<file path="config.mk">
export PLATFORM = asap7
export DESIGN_NAME = mem_access_stage
export DESIGN_NICKNAME = d
export VERILOG_FILES = /design/src/rtl/mem_access_stage.sv
export SDC_FILE = /design/constraint.sdc
export NUM_CORES = 1
export LEC_CHECK = 0
export BUFFER_PORTS_ARGS = -buffer_cell BUFx2_ASAP7_75t_R
export CAP_MARGIN = 10
export CORE_MARGIN = 2
export CORE_UTILIZATION = 59
export CORNER = BC
export DETAILED_ROUTE_END_ITERATION = 16
export GPL_ROUTABILITY_DRIVEN = 0
export PLACE_DENSITY_LB_ADDON = 0.25
export SYNTH_ARGS = -nofsm -noshare
export SYNTH_HDL_FRONTEND = slang
export SYNTH_SLANG_ARGS = --single-unit
</file>
<file path="constraint.sdc">
# times in ps, capacitances in fF
create_clock -name clk -period 550 [get_ports clk]
set_input_delay 55 -clock clk [delete_from_list [all_inputs] [get_ports clk]]
set_output_delay 55 -clock clk [all_outputs]
set_load 0.5 [all_outputs]
</file>
<file path="src/rtl/mem_access_stage.sv">
// mem_access_stage: MEM pipeline stage between AGEX and WB.
// Non-memory instructions pass straight into the MEM latch. Loads and stores
// go through a valid/ready data-memory port while the stage stalls upstream.
// Optional build macro MEM_MISALIGN_TRAP_EN: misaligned half/word accesses
// issue no request and retire with mem_trap=1 instead.
module mem_access_stage #(
  parameter int DBITS     = 32,
  parameter int REGNOBITS = 5,
  parameter int CNTBITS   = 32
) (
  input  logic                 clk,
  input  logic                 reset,
  input  logic                 agex_valid,
  input  logic                 agex_is_load,
  input  logic                 agex_is_store,
  input  logic [1:0]           agex_size,
  input  logic                 agex_unsigned,
  input  logic [DBITS-1:0]     agex_aluout,
  input  logic [DBITS-1:0]     agex_st_data,
  input  logic                 agex_wr_reg,
  input  logic [REGNOBITS-1:0] agex_wregno,
  input  logic [DBITS-1:0]     agex_inst_count,
  output logic                 mem_stall,
  output logic                 dmem_req_valid,
  input  logic                 dmem_req_ready,
  output logic                 dmem_we,
  output logic [DBITS-1:0]     dmem_addr,
  output logic [DBITS-1:0]     dmem_wdata,
  output logic [3:0]           dmem_wstrb,
  input  logic                 dmem_resp_valid,
  input  logic [DBITS-1:0]     dmem_rdata,
  output logic                 mem_valid,
  output logic                 mem_wr_reg,
  output logic [REGNOBITS-1:0] mem_wregno,
  output logic [DBITS-1:0]     mem_wdata,
  output logic [DBITS-1:0]     mem_inst_count,
`ifdef MEM_MISALIGN_TRAP_EN
  output logic                 mem_trap,
`endif
  output logic [CNTBITS-1:0]   stall_cycles
);

  typedef enum logic [1:0] {S_IDLE, S_REQ, S_RESP} state_t;

  state_t state, state_n;

  // Replicate store data into every lane the strobes may select.
  function automatic logic [DBITS-1:0] fmt_store(input logic [DBITS-1:0] st,
                                                 input logic [1:0] size);
    case (size)
      2'd0:    return {4{st[7:0]}};
      2'd1:    return {2{st[15:0]}};
      default: return st;
    endcase
  endfunction

  // Byte strobes; size 3 behaves as a full word.
  function automatic logic [3:0] fmt_strb(input logic [1:0] a,
                                          input logic [1:0] size);
    case (size)
      2'd0:    return 4'b0001 << a;
      2'd1:    return a[1] ? 4'b1100 : 4'b0011;
      default: return 4'b1111;
    endcase
  endfunction

  // Pick the addressed lane out of the read word and sign/zero extend it.
  function automatic logic [DBITS-1:0] load_extract(input logic [DBITS-1:0] rd,
                                                    input logic [1:0] a,
                                                    input logic [1:0] size,
                                                    input logic uns);
    logic signed [7:0]  b;
    logic signed [15:0] h;
    b = rd[{a, 3'b000} +: 8];
    h = a[1] ? rd[31:16] : rd[15:0];
    case (size)
      2'd0:    return uns ? {{(DBITS-8){1'b0}}, b}  : {{(DBITS-8){b[7]}}, b};
      2'd1:    return uns ? {{(DBITS-16){1'b0}}, h} : {{(DBITS-16){h[15]}}, h};
      default: return rd;
    endcase
  endfunction

  logic is_mem_op;
  logic start_access;
  assign is_mem_op = agex_is_load | agex_is_store;

`ifdef MEM_MISALIGN_TRAP_EN
  logic misalign;
  logic lat_trap_n;
  assign misalign = is_mem_op &&
                    ((agex_size == 2'd1 && agex_aluout[0]) ||
                     (agex_size[1] && agex_aluout[1:0] != 2'b00));
  assign start_access = (state == S_IDLE) && agex_valid && is_mem_op && !misalign;
`else
  assign start_access = (state == S_IDLE) && agex_valid && is_mem_op;
`endif

  // Hold register for the outstanding access (stage p1)
  logic [DBITS-1:0]     addr_p1;
  logic [1:0]           size_p1;
  logic                 uns_p1;
  logic                 is_store_p1;
  logic                 wr_reg_p1;
  logic [REGNOBITS-1:0] wregno_p1;
  logic [DBITS-1:0]     cnt_p1;
  logic [DBITS-1:0]     st_wdata_p1;
  logic [3:0]           st_wstrb_p1;

  // Capture the memory instruction when the access starts; data only, no reset.
  always_ff @(posedge clk) begin
    if (start_access) begin
      addr_p1     <= agex_aluout;
      size_p1     <= agex_size;
      uns_p1      <= agex_unsigned;
      is_store_p1 <= agex_is_store;
      wr_reg_p1   <= agex_wr_reg;
      wregno_p1   <= agex_wregno;
      cnt_p1      <= agex_inst_count;
      st_wdata_p1 <= fmt_store(agex_st_data, agex_size);
      st_wstrb_p1 <= fmt_strb(agex_aluout[1:0], agex_size);
    end
  end

  assign mem_stall      = (state != S_IDLE) || start_access;
  assign dmem_req_valid = (state == S_REQ);
  assign dmem_we        = is_store_p1;
  assign dmem_addr      = {addr_p1[DBITS-1:2], 2'b00};
  assign dmem_wdata     = st_wdata_p1;
  assign dmem_wstrb     = st_wstrb_p1;

  logic                 lat_we;
  logic                 lat_wr_reg_n;
  logic [REGNOBITS-1:0] lat_wregno_n;
  logic [DBITS-1:0]     lat_wdata_n;
  logic [DBITS-1:0]     lat_cnt_n;

  // State register
  always_ff @(posedge clk) begin
    if (!reset) state <= S_IDLE;
    else        state <= state_n;
  end

  // Next state and MEM latch write selection
  always_comb begin
    state_n      = state;
    lat_we       = 1'b0;
    lat_wr_reg_n = 1'b0;
    lat_wregno_n = agex_wregno;
    lat_wdata_n  = agex_aluout;
    lat_cnt_n    = agex_inst_count;
`ifdef MEM_MISALIGN_TRAP_EN
    lat_trap_n   = 1'b0;
`endif
    case (state)
      S_IDLE: begin
        if (agex_valid && !is_mem_op) begin
          lat_we       = 1'b1;
          lat_wr_reg_n = agex_wr_reg;
        end else if (start_access) begin
          state_n = S_REQ;
        end
`ifdef MEM_MISALIGN_TRAP_EN
        else if (agex_valid && misalign) begin
          lat_we     = 1'b1;
          lat_trap_n = 1'b1;
        end
`endif
      end
      S_REQ: begin
        if (dmem_req_ready) begin
          if (is_store_p1) begin
            state_n      = S_IDLE;
            lat_we       = 1'b1;
            lat_wregno_n = wregno_p1;
            lat_wdata_n  = '0;
            lat_cnt_n    = cnt_p1;
          end else begin
            state_n = S_RESP;
          end
        end
      end
      S_RESP: begin
        if (dmem_resp_valid) begin
          state_n      = S_IDLE;
          lat_we       = 1'b1;
          lat_wr_reg_n = wr_reg_p1;
          lat_wregno_n = wregno_p1;
          lat_wdata_n  = load_extract(dmem_rdata, addr_p1[1:0], size_p1, uns_p1);
          lat_cnt_n    = cnt_p1;
        end
      end
      default: state_n = S_IDLE;
    endcase
  end

  // MEM latch (stage p2): payload held while valid is low
  always_ff @(posedge clk) begin
    if (!reset) begin
      mem_valid      <= 1'b0;
      mem_wr_reg     <= 1'b0;
      mem_wregno     <= '0;
      mem_wdata      <= '0;
      mem_inst_count <= '0;
`ifdef MEM_MISALIGN_TRAP_EN
      mem_trap       <= 1'b0;
`endif
    end else begin
      mem_valid <= lat_we;
`ifdef MEM_MISALIGN_TRAP_EN
      mem_trap  <= lat_trap_n;
`endif
      if (lat_we) begin
        mem_wr_reg     <= lat_wr_reg_n;
        mem_wregno     <= lat_wregno_n;
        mem_wdata      <= lat_wdata_n;
        mem_inst_count <= lat_cnt_n;
      end
    end
  end

  // Saturating stall-cycle counter
  always_ff @(posedge clk) begin
    if (!reset)                              stall_cycles <= '0;
    else if (mem_stall && stall_cycles != '1) stall_cycles <= stall_cycles + 1'b1;
  end

endmodule

</file>
==> results of run 1 <==
## power breakdown
part           switching [mW]  total (mW)  internal [mW]
Combinational           0.174       0.378          0.205
Clock                   0.211       0.478          0.267
Sequential             0.0513       0.751          0.700
## logic make-up (layout without fill, tap and decap cells)
kind of cell / count (synthesis) / after routing / synth area share [%]
flops: 215 / 215 / 39.5
compound gates: 428 / 428 / 32.0
buf+inv: 322 / 606 / 11.3
simple gates: 301 / 301 / 17.3
other cells: 1 / 2 / 0.0275
## critical path, stage by stage, from the launching register on
cell and delay (ps):
DFFHQNx1 51, AND2x2 24, AND2x2 28, INVx1 63, BUFx2 28
## metrics by stage
step / total power [mW] / hold slack [ps] / instance area [sq um] / setup WS [ps] / instances
final: 1.61 / 5.24 / 186 / 225 / 1672
after floorplan: 1.04 / 35.1 / 159 / 309 / 1268
after global routing: 1.65 / 0.275 / 186 / 216 / 1672
after CTS: 1.61 / 0.821 / 186 / 227 / 1670
after detailed placement: 1.14 / 36.1 / 177 / 238 / 1589
after global placement: 1.14 / 35.9 / 177 / 239 / 1589
## final cells by class
cell class / instances / area share, %
Clock buffer: 42 / 3.24
Clock inverter: 1 / 0.0392
Inverter: 201 / 4.74
Multi-Input combinational cell: 729 / 42.0
Sequential cell: 215 / 33.7
Tap cell: 120 / 1.88
Tie cell: 2 / 0.0471
Timing Repair Buffer: 362 / 14.3
## layer usage
layer	vias up	global-route usage, %	routed length [microns]
M1	4744	-	-
M2	6268	22.8	1330
M3	790	20.4	1730
M4	223	6.17	576
M5	2	4.80	322
M6	0	0	0
M7	-	0	0
## cells in the mapped netlist, drive strengths merged, types with 4 or more instances
cell type | count | share of area, %
OR2 | 11 | 0.61
AND3 | 13 | 0.73
INV | 201 | 5.5
AO22 | 6 | 0.50
OAI21 | 21 | 1.5
OR3 | 22 | 1.2
AOI221 | 11 | 1.4
NAND2 | 100 | 5.5
AOI21 | 32 | 2.4
AOI211 | 42 | 4.6
OA31 | 9 | 1.2
BUF | 121 | 5.7
DFFHQN | 215 | 39
OR4 | 12 | 0.78
AND2 | 75 | 4.1
NOR3 | 4 | 0.40
OA21 | 103 | 6.6
AO21 | 109 | 6.0
AO31 | 6 | 0.88
AO222 | 6 | 0.66
AND4 | 10 | 0.65
OA211 | 80 | 5.9
NOR2 | 47 | 2.6
## worst max path at each step
stage / from / depth (start not counted) / to
2_1_floorplan: stall_cycles[21]$_SDFFE_PN0P_ / 7 / stall_cycles[5]$_SDFFE_PN0P_
3_3_place_gp: agex_valid / 6 / cnt_p1[12]$_DFFE_PP_
3_5_place_dp: agex_valid / 6 / cnt_p1[16]$_DFFE_PP_
4_1_cts: state[1]$_SDFFE_PN0P_ / 4 / mem_stall
5_1_grt: state[1]$_SDFFE_PN0P_ / 4 / mem_stall
6_report: state[1]$_SDFFE_PN0P_ / 4 / mem_stall
==> flow_summary.ini, run 1 <==
[power_and_ir_drop]
p_leak_nw = 111
vdd_drop_max_mv = 5.57
powerDensity_nw_per_um2 = 8650

[global_routing]
grt_pass1_vias = 11300
grt_max_degree = 94
grt_overflow_total = 0
grt.total_usage_pct = 11.0
grt_pass1_wl_mm = 5.95

[clocking]
clock_latency_ps = 71
holdBufCountCts = 38
cts_setup_buffers = 0
clock-sinks = 215
cts_resized = 0
clk_path_buf_depth = 3
cts_tree = done
cts_root_buffer = BUFx4
clk_pin_slew_ps = 12
cts_made_buffers = 26
h-tree-depth = 1

[yosys]
synth_area_sq_um = 159
synth_cells = 1267
synth_warnings = 1
synth_cell_type_count = 37
ys_seq_elements = 215
synth_seq_area_share_pct = 39.5
syn_avg_cell_area_sq_um = 0.125
synthArstFlopShare_pct = 0
synth_flop_cell = DFFHQNx1

[route]
wl_per_cell_microns = 2.37
drcViolationCount = 0
first_pass_iters = 4
viasPerCell = 7.19
vias = 12000
drt_iter0_markers = 322
antenna_left = 0
wl_mm = 3.97

[worst_hold_path]
hold_path_depth = 3
min_to = mem_wdata[8]$_SDFFE_PN0P_
min_path_type = in -> reg
min_from = agex_aluout[8]

[timing]
min_period_ps = 325
setup_viol = 0
maxSlewViolCount = 0
fmax_mhz = 3080
skew_ps = 4.53
rsz0062_at_grt = false
fin_crit_sh_pct = 59.0
relSlewSlack_pct = 18.2
setup_tns_ps = 0
final-hold-violation-count = 0
tightest_slew_ps = 262

[flow_run]
cap_viol_max_count = 0

[finish]
layout.nets = 1681
syn_to_final_growth_pct = 17.1
register_area_sq_um = 62.7
final_cell_mix = 363 x BUFx2, 215 x DFFHQNx1, 199 x INVx1, 109 x AO21x1, 103 x OA21x2
drive_gt1_share_pct = 45.3
multi_input_comb_area_sq_um = 78.2
final.fill_count = 1432
final_common_cell = BUFx2
n_antenna_cell = 0
final_core_util_pct = 70.4

[floorplan]
num_rows = 60
num_io_pins = 318
core_sq_um = 264
die_x_microns = 20.4
start_util_pct = 60.1
die_h_microns = 20.4
die-area_sq_um = 416

[setup_path]
worstRegToRegCells = 4
cp_max_fo = 18
required_ps = 495
worstSetupEndpointType = output pin
r2r-end = dmem_wdata[24]$_DFFE_PP_
critPathKind = reg -> out
critical_path_arrival_ps = 270
r2r-start = state[1]$_SDFFE_PN0P_
start_kind = flop
ff2ff_setup_slack_ps = 238

[place]
port_buffers = 315
dp_hpwl_mm = 2.94

[run_status]
status = finished, final reports clean
No activity file was read; power rests on OpenSTA's default activity.
==> run 2, diff against run 1 <==
- ABC_AREA: not set -> 1
- CORE_UTILIZATION: 59 -> 55
- clock period: 550 -> 310 ps (I/O delays scaled with it)
==> run 2 against run 1 <==
  * Die area grew 8.9%
  * Via count grew 18%
  * Final area grew 16%
  * Synthesized cell count grew 9.5%
  * Sequential share of layout area shrank 4.6 points
  * Count of clock-buffer cells in the layout grew 3
  * Non-clock buffer count grew 289
  * Flip-flop and latch count is the same
  * Combinational power grew 130%
  * First-iteration DRC count shrank 9.6%
  * Register-to-register slack lost 230 ps
==> flow_summary.ini, run 2 <==
[floorplan]
die-area_sq_um = 453
num_io_pins = 318
core_sq_um = 293
num_rows = 63
die_h_microns = 21.3
die_x_microns = 21.3
start_util_pct = 56.1

[route]
first_pass_iters = 6
drcViolationCount = 0
drt_iter0_markers = 291
wl_per_cell_microns = 2.21
viasPerCell = 6.76
wl_mm = 4.63
antenna_left = 0
vias = 14200

[setup_path]
worstRegToRegCells = 9
critPathKind = reg -> reg
crit_top_cell = NAND2x2
required_ps = 374
r2r-end = mem_wdata[27]$_SDFFE_PN0P_
worstSetupEndpointType = flop
cp_max_fo = 32
ff2ff_setup_slack_ps = 11
max_stage_delay_ps = 55
cp_slowest_cell = DFFHQNx1
critical_path_arrival_ps = 363
start_kind = flop
r2r-start = state[0]$_SDFFE_PN0P_
cp_cell_sequence = NAND2x2 -> NOR2x2 -> AND3x4 -> INVx3 -> NAND2x2 -> INVx2 -> AO21x1 -> AOI21x1 -> BUFx2

[timing]
maxSlewViolCount = 0
skew_ps = 5.38
fmax_mhz = 3340
final-hold-violation-count = 0
min_period_ps = 299
rsz0062_at_grt = false
setup_viol = 0
fin_crit_sh_pct = 96.5
relSlewSlack_pct = 49.8
tightest_slew_ps = 161
hold-worst-slack_ps = 2.36
setup_tns_ps = 0

[clocking]
cts_resized = 0
clk_pin_slew_ps = 13
cts_tree = done
clk_path_buf_depth = 3
clock-sinks = 215
cts_root_buffer = BUFx4
cts_setup_buffers = 0
clock_latency_ps = 73
h-tree-depth = 1
cts_made_buffers = 26

[worst_hold_path]
hold_path_depth = 5
min_to = mem_wdata[15]$_SDFFE_PN0P_
min_path_type = in -> reg
min_from = dmem_rdata[15]

[yosys]
yosys.area_share.simple_pct = 22.6
yosysTopAreaCellShare_pct = 38.1
ys_seq_elements = 215
synth_fa_ha_area_share_pct = 0
synth_cell_type_count = 33
syn_avg_cell_area_sq_um = 0.119
yosysTopAreaCell = DFFHQNx1
synth_flop_cell = DFFHQNx1
synth_comb_area_leader = compound AO/OA/AOI/OAI gates
synth-compound-area-share_pct = 27.7
synth_area_sq_um = 165
synth_cells = 1387
synth_seq_area_share_pct = 38.1
synth_warnings = 1
synth.area.top_cells = DFFHQNx1 38%, NOR2x1 8.5%, AO21x1 8.1%, OA21x2 7.5%, INVx1 5.7%
synth_most_common_cell = DFFHQNx1
synthTopCellsByCount = 215 x DFFHQNx1, 213 x INVx1, 160 x NOR2x1
synthArstFlopShare_pct = 0
synth-xor-area-share_pct = 0.390

[finish]
final_cell_mix = 634 x BUFx2, 215 x DFFHQNx1, 211 x INVx1, 160 x NOR2x1, 153 x AO21x1
n_antenna_cell = 0
final_common_cell = BUFx2
drive_gt1_share_pct = 45.0
instances_no_fill = 2101
layout.nets = 2100
syn_to_final_growth_pct = 30.6

[place]
port_buffers = 315
dp.cells = 1737
dp_hpwl_mm = 3.16

[global_routing]
grt.total_usage_pct = 11.8
grt_pass1_vias = 13300
grt_overflow_total = 0
grt_pass1_wl_mm = 7.07
grt_max_degree = 75

[power_and_ir_drop]
powerDensity_nw_per_um2 = 15000
vdd_drop_max_mv = 6.82
p_leak_nw = 129

[run_status]
status = finished, final reports clean

[flow_run]
cap_viol_max_count = 0
-- run 2: cell count changes in the layout (fill, tap and decap cells not counted), sizes merged, moves of 22 or more --
cell,before,now
BUF,404,696
OA211,80,3
AOI21,32,59
OAI21,21,64
AOI211,42,2
OR3,22,0
AO21,109,153
AND2,75,42
AND3,13,61
NOR2,47,166
-- run 2: power breakdown --
part | switching [mW] | leakage [nW] | total (mW) | internal (mW)
Combinational | 0.413 | 88.4 | 0.871 | 0.457
Clock | 0.404 | 6.53 | 1.02 | 0.612
Sequential | 0.0733 | 34.3 | 1.33 | 1.26
-- run 2: worst max-delay path: cells and delay by family, from the launching register on --
family / cells / cell delay (ps)
flops: 1 / 55
compound gates: 2 / 43
simple gates: 4 / 85
buf+inv: 3 / 85
-- run 2: layout make-up --
type                       instances  area (sq um)
multi-input combinational        842          83.3
fill                            1377          78.1
sequential                       215          62.7
timing repair buffer             651          48.0
inverter                         218          9.65
clock buffer                      45          7.42
tap                              126          3.67
clock inverter                     2         0.146
tie                                2        0.0875
-- run 2: worst max-delay path by stage --
| stage | endpoint | from | slack [ps] | cells past startpoint |
|---|---|---|---|---|
| final | mem_wdata[27]$_SDFFE_PN0P_ | state[0]$_SDFFE_PN0P_ | 11 | 9 |
| after global routing | mem_wdata[30]$_SDFFE_PN0P_ | state[0]$_SDFFE_PN0P_ | 2 | 9 |
| after CTS | mem_wdata[30]$_SDFFE_PN0P_ | state[0]$_SDFFE_PN0P_ | 22 | 9 |
| after detailed placement | mem_wdata[29]$_SDFFE_PN0P_ | state[0]$_SDFFE_PN0P_ | 31 | 8 |
| after global placement | mem_wdata[15]$_SDFFE_PN0P_ | state[0]$_SDFFE_PN0P_ | 36 | 8 |
| after floorplan | stall_cycles[6]$_SDFFE_PN0P_ | stall_cycles[0]$_SDFFE_PN0P_ | 104 | 9 |
-- run 2: kinds of logic (layout without fill, tap and decap cells) --
family                 after synthesis  after routing
flip-flops                         215            215
XOR/XNOR                             4              4
AND/OR/NAND/NOR                    402            402
AO/OA/AOI/OAI                      436            436
buffers and inverters              329            916
other                                1              2
-- run 2: through the flow --
step | total power, mW | cell area, sq um | setup WS, ps | util, %
final | 3.22 | 215 | 10.7 | 73.3
after global routing | 3.30 | 215 | 2.40 | 73.3
after CTS | 3.20 | 215 | 22.2 | 73.3
after floorplan | 1.90 | 165 | 104 | -
after global placement | 2.07 | 184 | 36.0 | 62.9
after detailed placement | 2.08 | 184 | 31.0 | 62.9
-- run 2: layer usage --
layer  global-route usage, %  wire, microns
M4                      5.92            666
M6                         0              0
M5                      3.65            253
M2                      24.1           1530
M3                      24.2           2180
M7                         0              0
-- run 2: timing repair --
item,4_1_cts,5_1_grt
hold endpoints to repair,181,1
hold buffers,316,1
endpoints found under the setup margin,0,0
==> run 3, diff against run 2 <==
- GPL_TIMING_DRIVEN: not set -> 0
==> run 3 against run 2 <==
  * Clock skew shrank 0.96 ps
  * Final area rose by 3.1%
  * Sequential power is essentially flat
  * Non-clock buffer count rose by 94
  * Combinational power grew 7.2%
  * Routed wire length grew 7.4%
  * Clock power fell by 5%
  * Critical path depth increased by 1
  * Hold slack better by 0.33 ps
  * Power up 0.42%
  * Worst setup slack better by 50 ps
  * Utilization up 2.3 points
  * Critical path type unchanged
  * Largest power group unchanged
==> flow_summary.ini, run 3 (synthesized netlist as in run 2, its figures left out) <==
[run_status]
status = finished, final reports clean

[worst_hold_path]
min_path_type = in -> reg

[floorplan]
start_util_pct = 56.1
num_rows = 63
die_h_microns = 21.3
die_x_microns = 21.3
die-area_sq_um = 453
core_sq_um = 293
num_io_pins = 318

[setup_path]
worstSetupEndpointType = flop
critPathKind = reg -> reg
required_ps = 373
cp_max_fo = 10
ff2ff_setup_slack_ps = 61
critical_path_arrival_ps = 312
start_kind = flop

[timing]
relSlewSlack_pct = 77.9
hold-worst-slack_ps = 2.69
maxSlewViolCount = 0
final-hold-violation-count = 0
setup_tns_ps = 0
setup_viol = 0
rsz0062_at_grt = false
min_period_ps = 249
skew_ps = 4.42
fmax_mhz = 4020
tightest_slew_ps = 70.7
fin_crit_sh_pct = 80.3

[finish]
drive_gt1_share_pct = 47.4
instances_no_fill = 2196
final.fill_count = 1374
multi_input_comb_area_sq_um = 83.3
final_common_cell = BUFx2
register_area_sq_um = 62.7
final_cell_mix = 731 x BUFx2, 215 x DFFHQNx1, 213 x INVx1, 160 x NOR2x1, 153 x AO21x1
layout.nets = 2194
syn_to_final_growth_pct = 34.7
n_antenna_cell = 0

[route]
wl_mm = 4.98
vias = 14700
drt_iter0_markers = 290
antenna_left = 0
wl_per_cell_microns = 2.27
first_pass_iters = 4
drcViolationCount = 0
viasPerCell = 6.70

[power_and_ir_drop]
vdd_drop_max_mv = 7.36
powerDensity_nw_per_um2 = 14600
p_leak_nw = 134

[clocking]
clock_latency_ps = 72
clk_pin_slew_ps = 13
cts_tree = done
holdBufCountCts = 317
cts_setup_buffers = 0
clk_path_buf_depth = 3
cts_made_buffers = 26
h-tree-depth = 1
cts_resized = 0
cts_root_buffer = BUFx4
clock-sinks = 215

[flow_run]
cap_viol_max_count = 0

[global_routing]
grt_max_degree = 13
grt_pass1_vias = 14100
grt_overflow_total = 0
grt.total_usage_pct = 12.8
grt_pass1_wl_mm = 7.56

[place]
dp.cells = 1828
dp_hpwl_mm = 3.52
port_buffers = 314
[run 3: cell types whose count changed in the layout (fill, tap and decap cells not counted)]
cell    before  now
BUFx6f       4    6
INVx1      211  213
BUFx2      634  731
INVx3        3    1
BUFx3       15   14
BUFx24       1    0
INVx2        6    4
[run 3: final cells by class]
class	instances	share of cell area, %
plain buffers	111	4.00
clock buffers	48	3.22
inverters	218	4.34
multi-input cells	842	37.6
flip-flops and latches	215	28.3
well taps	126	1.66
tie cells	2	0.0395
repair buffers	634	20.9
[run 3: metal layers]
layer / wire length [microns] / global-route usage [%] / part of all wire [%] / up-vias
M1: - / - / - / 5756
M2: 1630 / 25.9 / 33 / 7645
M3: 2430 / 27.2 / 49 / 1058
M4: 662 / 5.30 / 13 / 250
M5: 258 / 3.75 / 5.2 / 4
M6: 0 / 0 / 0 / 2
M7: 0 / 0 / 0 / -
[run 3: power breakdown]
part | switching (mW) | internal [mW] | total, mW
clock network | 0.395 | 0.571 | 0.966
registers | 0.0729 | 1.26 | 1.33
logic | 0.437 | 0.496 | 0.934
[run 3: per-stage QoR]
stage	power [mW]	utilization, %	worst slack [ps]	instance area [sq um]
3_3_place_gp	2.13	65.2	73.8	191
5_1_grt	3.31	75.6	54.6	222
6_report	3.23	75.6	61.2	222
3_5_place_dp	2.14	65.2	72.2	191
2_1_floorplan	1.90	-	104	165
4_1_cts	3.21	75.5	67.9	221
[run 3: worst paths after layout]
kind                                               startpoint                            end  cells past startpoint
worst min-delay path                         agex_st_data[28]       dmem_wdata[28]$_DFFE_PP_                      4
worst max register to register          state[0]$_SDFFE_PN0P_     mem_wdata[21]$_SDFFE_PN0P_                     10
worst max-delay path                    state[0]$_SDFFE_PN0P_     mem_wdata[21]$_SDFFE_PN0P_                     10
worst min register to register  stall_cycles[16]$_SDFFE_PN0P_  stall_cycles[16]$_SDFFE_PN0P_                      1
[run 3: critical path, cell delays in order, from the launching register on]
cell	delay [ps]
DFFHQNx1	56
NAND2x2	13
NOR2x2	21
AND3x4	28
INVx3	13
NAND2x2	16
INVx2	12
BUFx2	26
AO21x1	23
AOI21x1	10
BUFx2	14
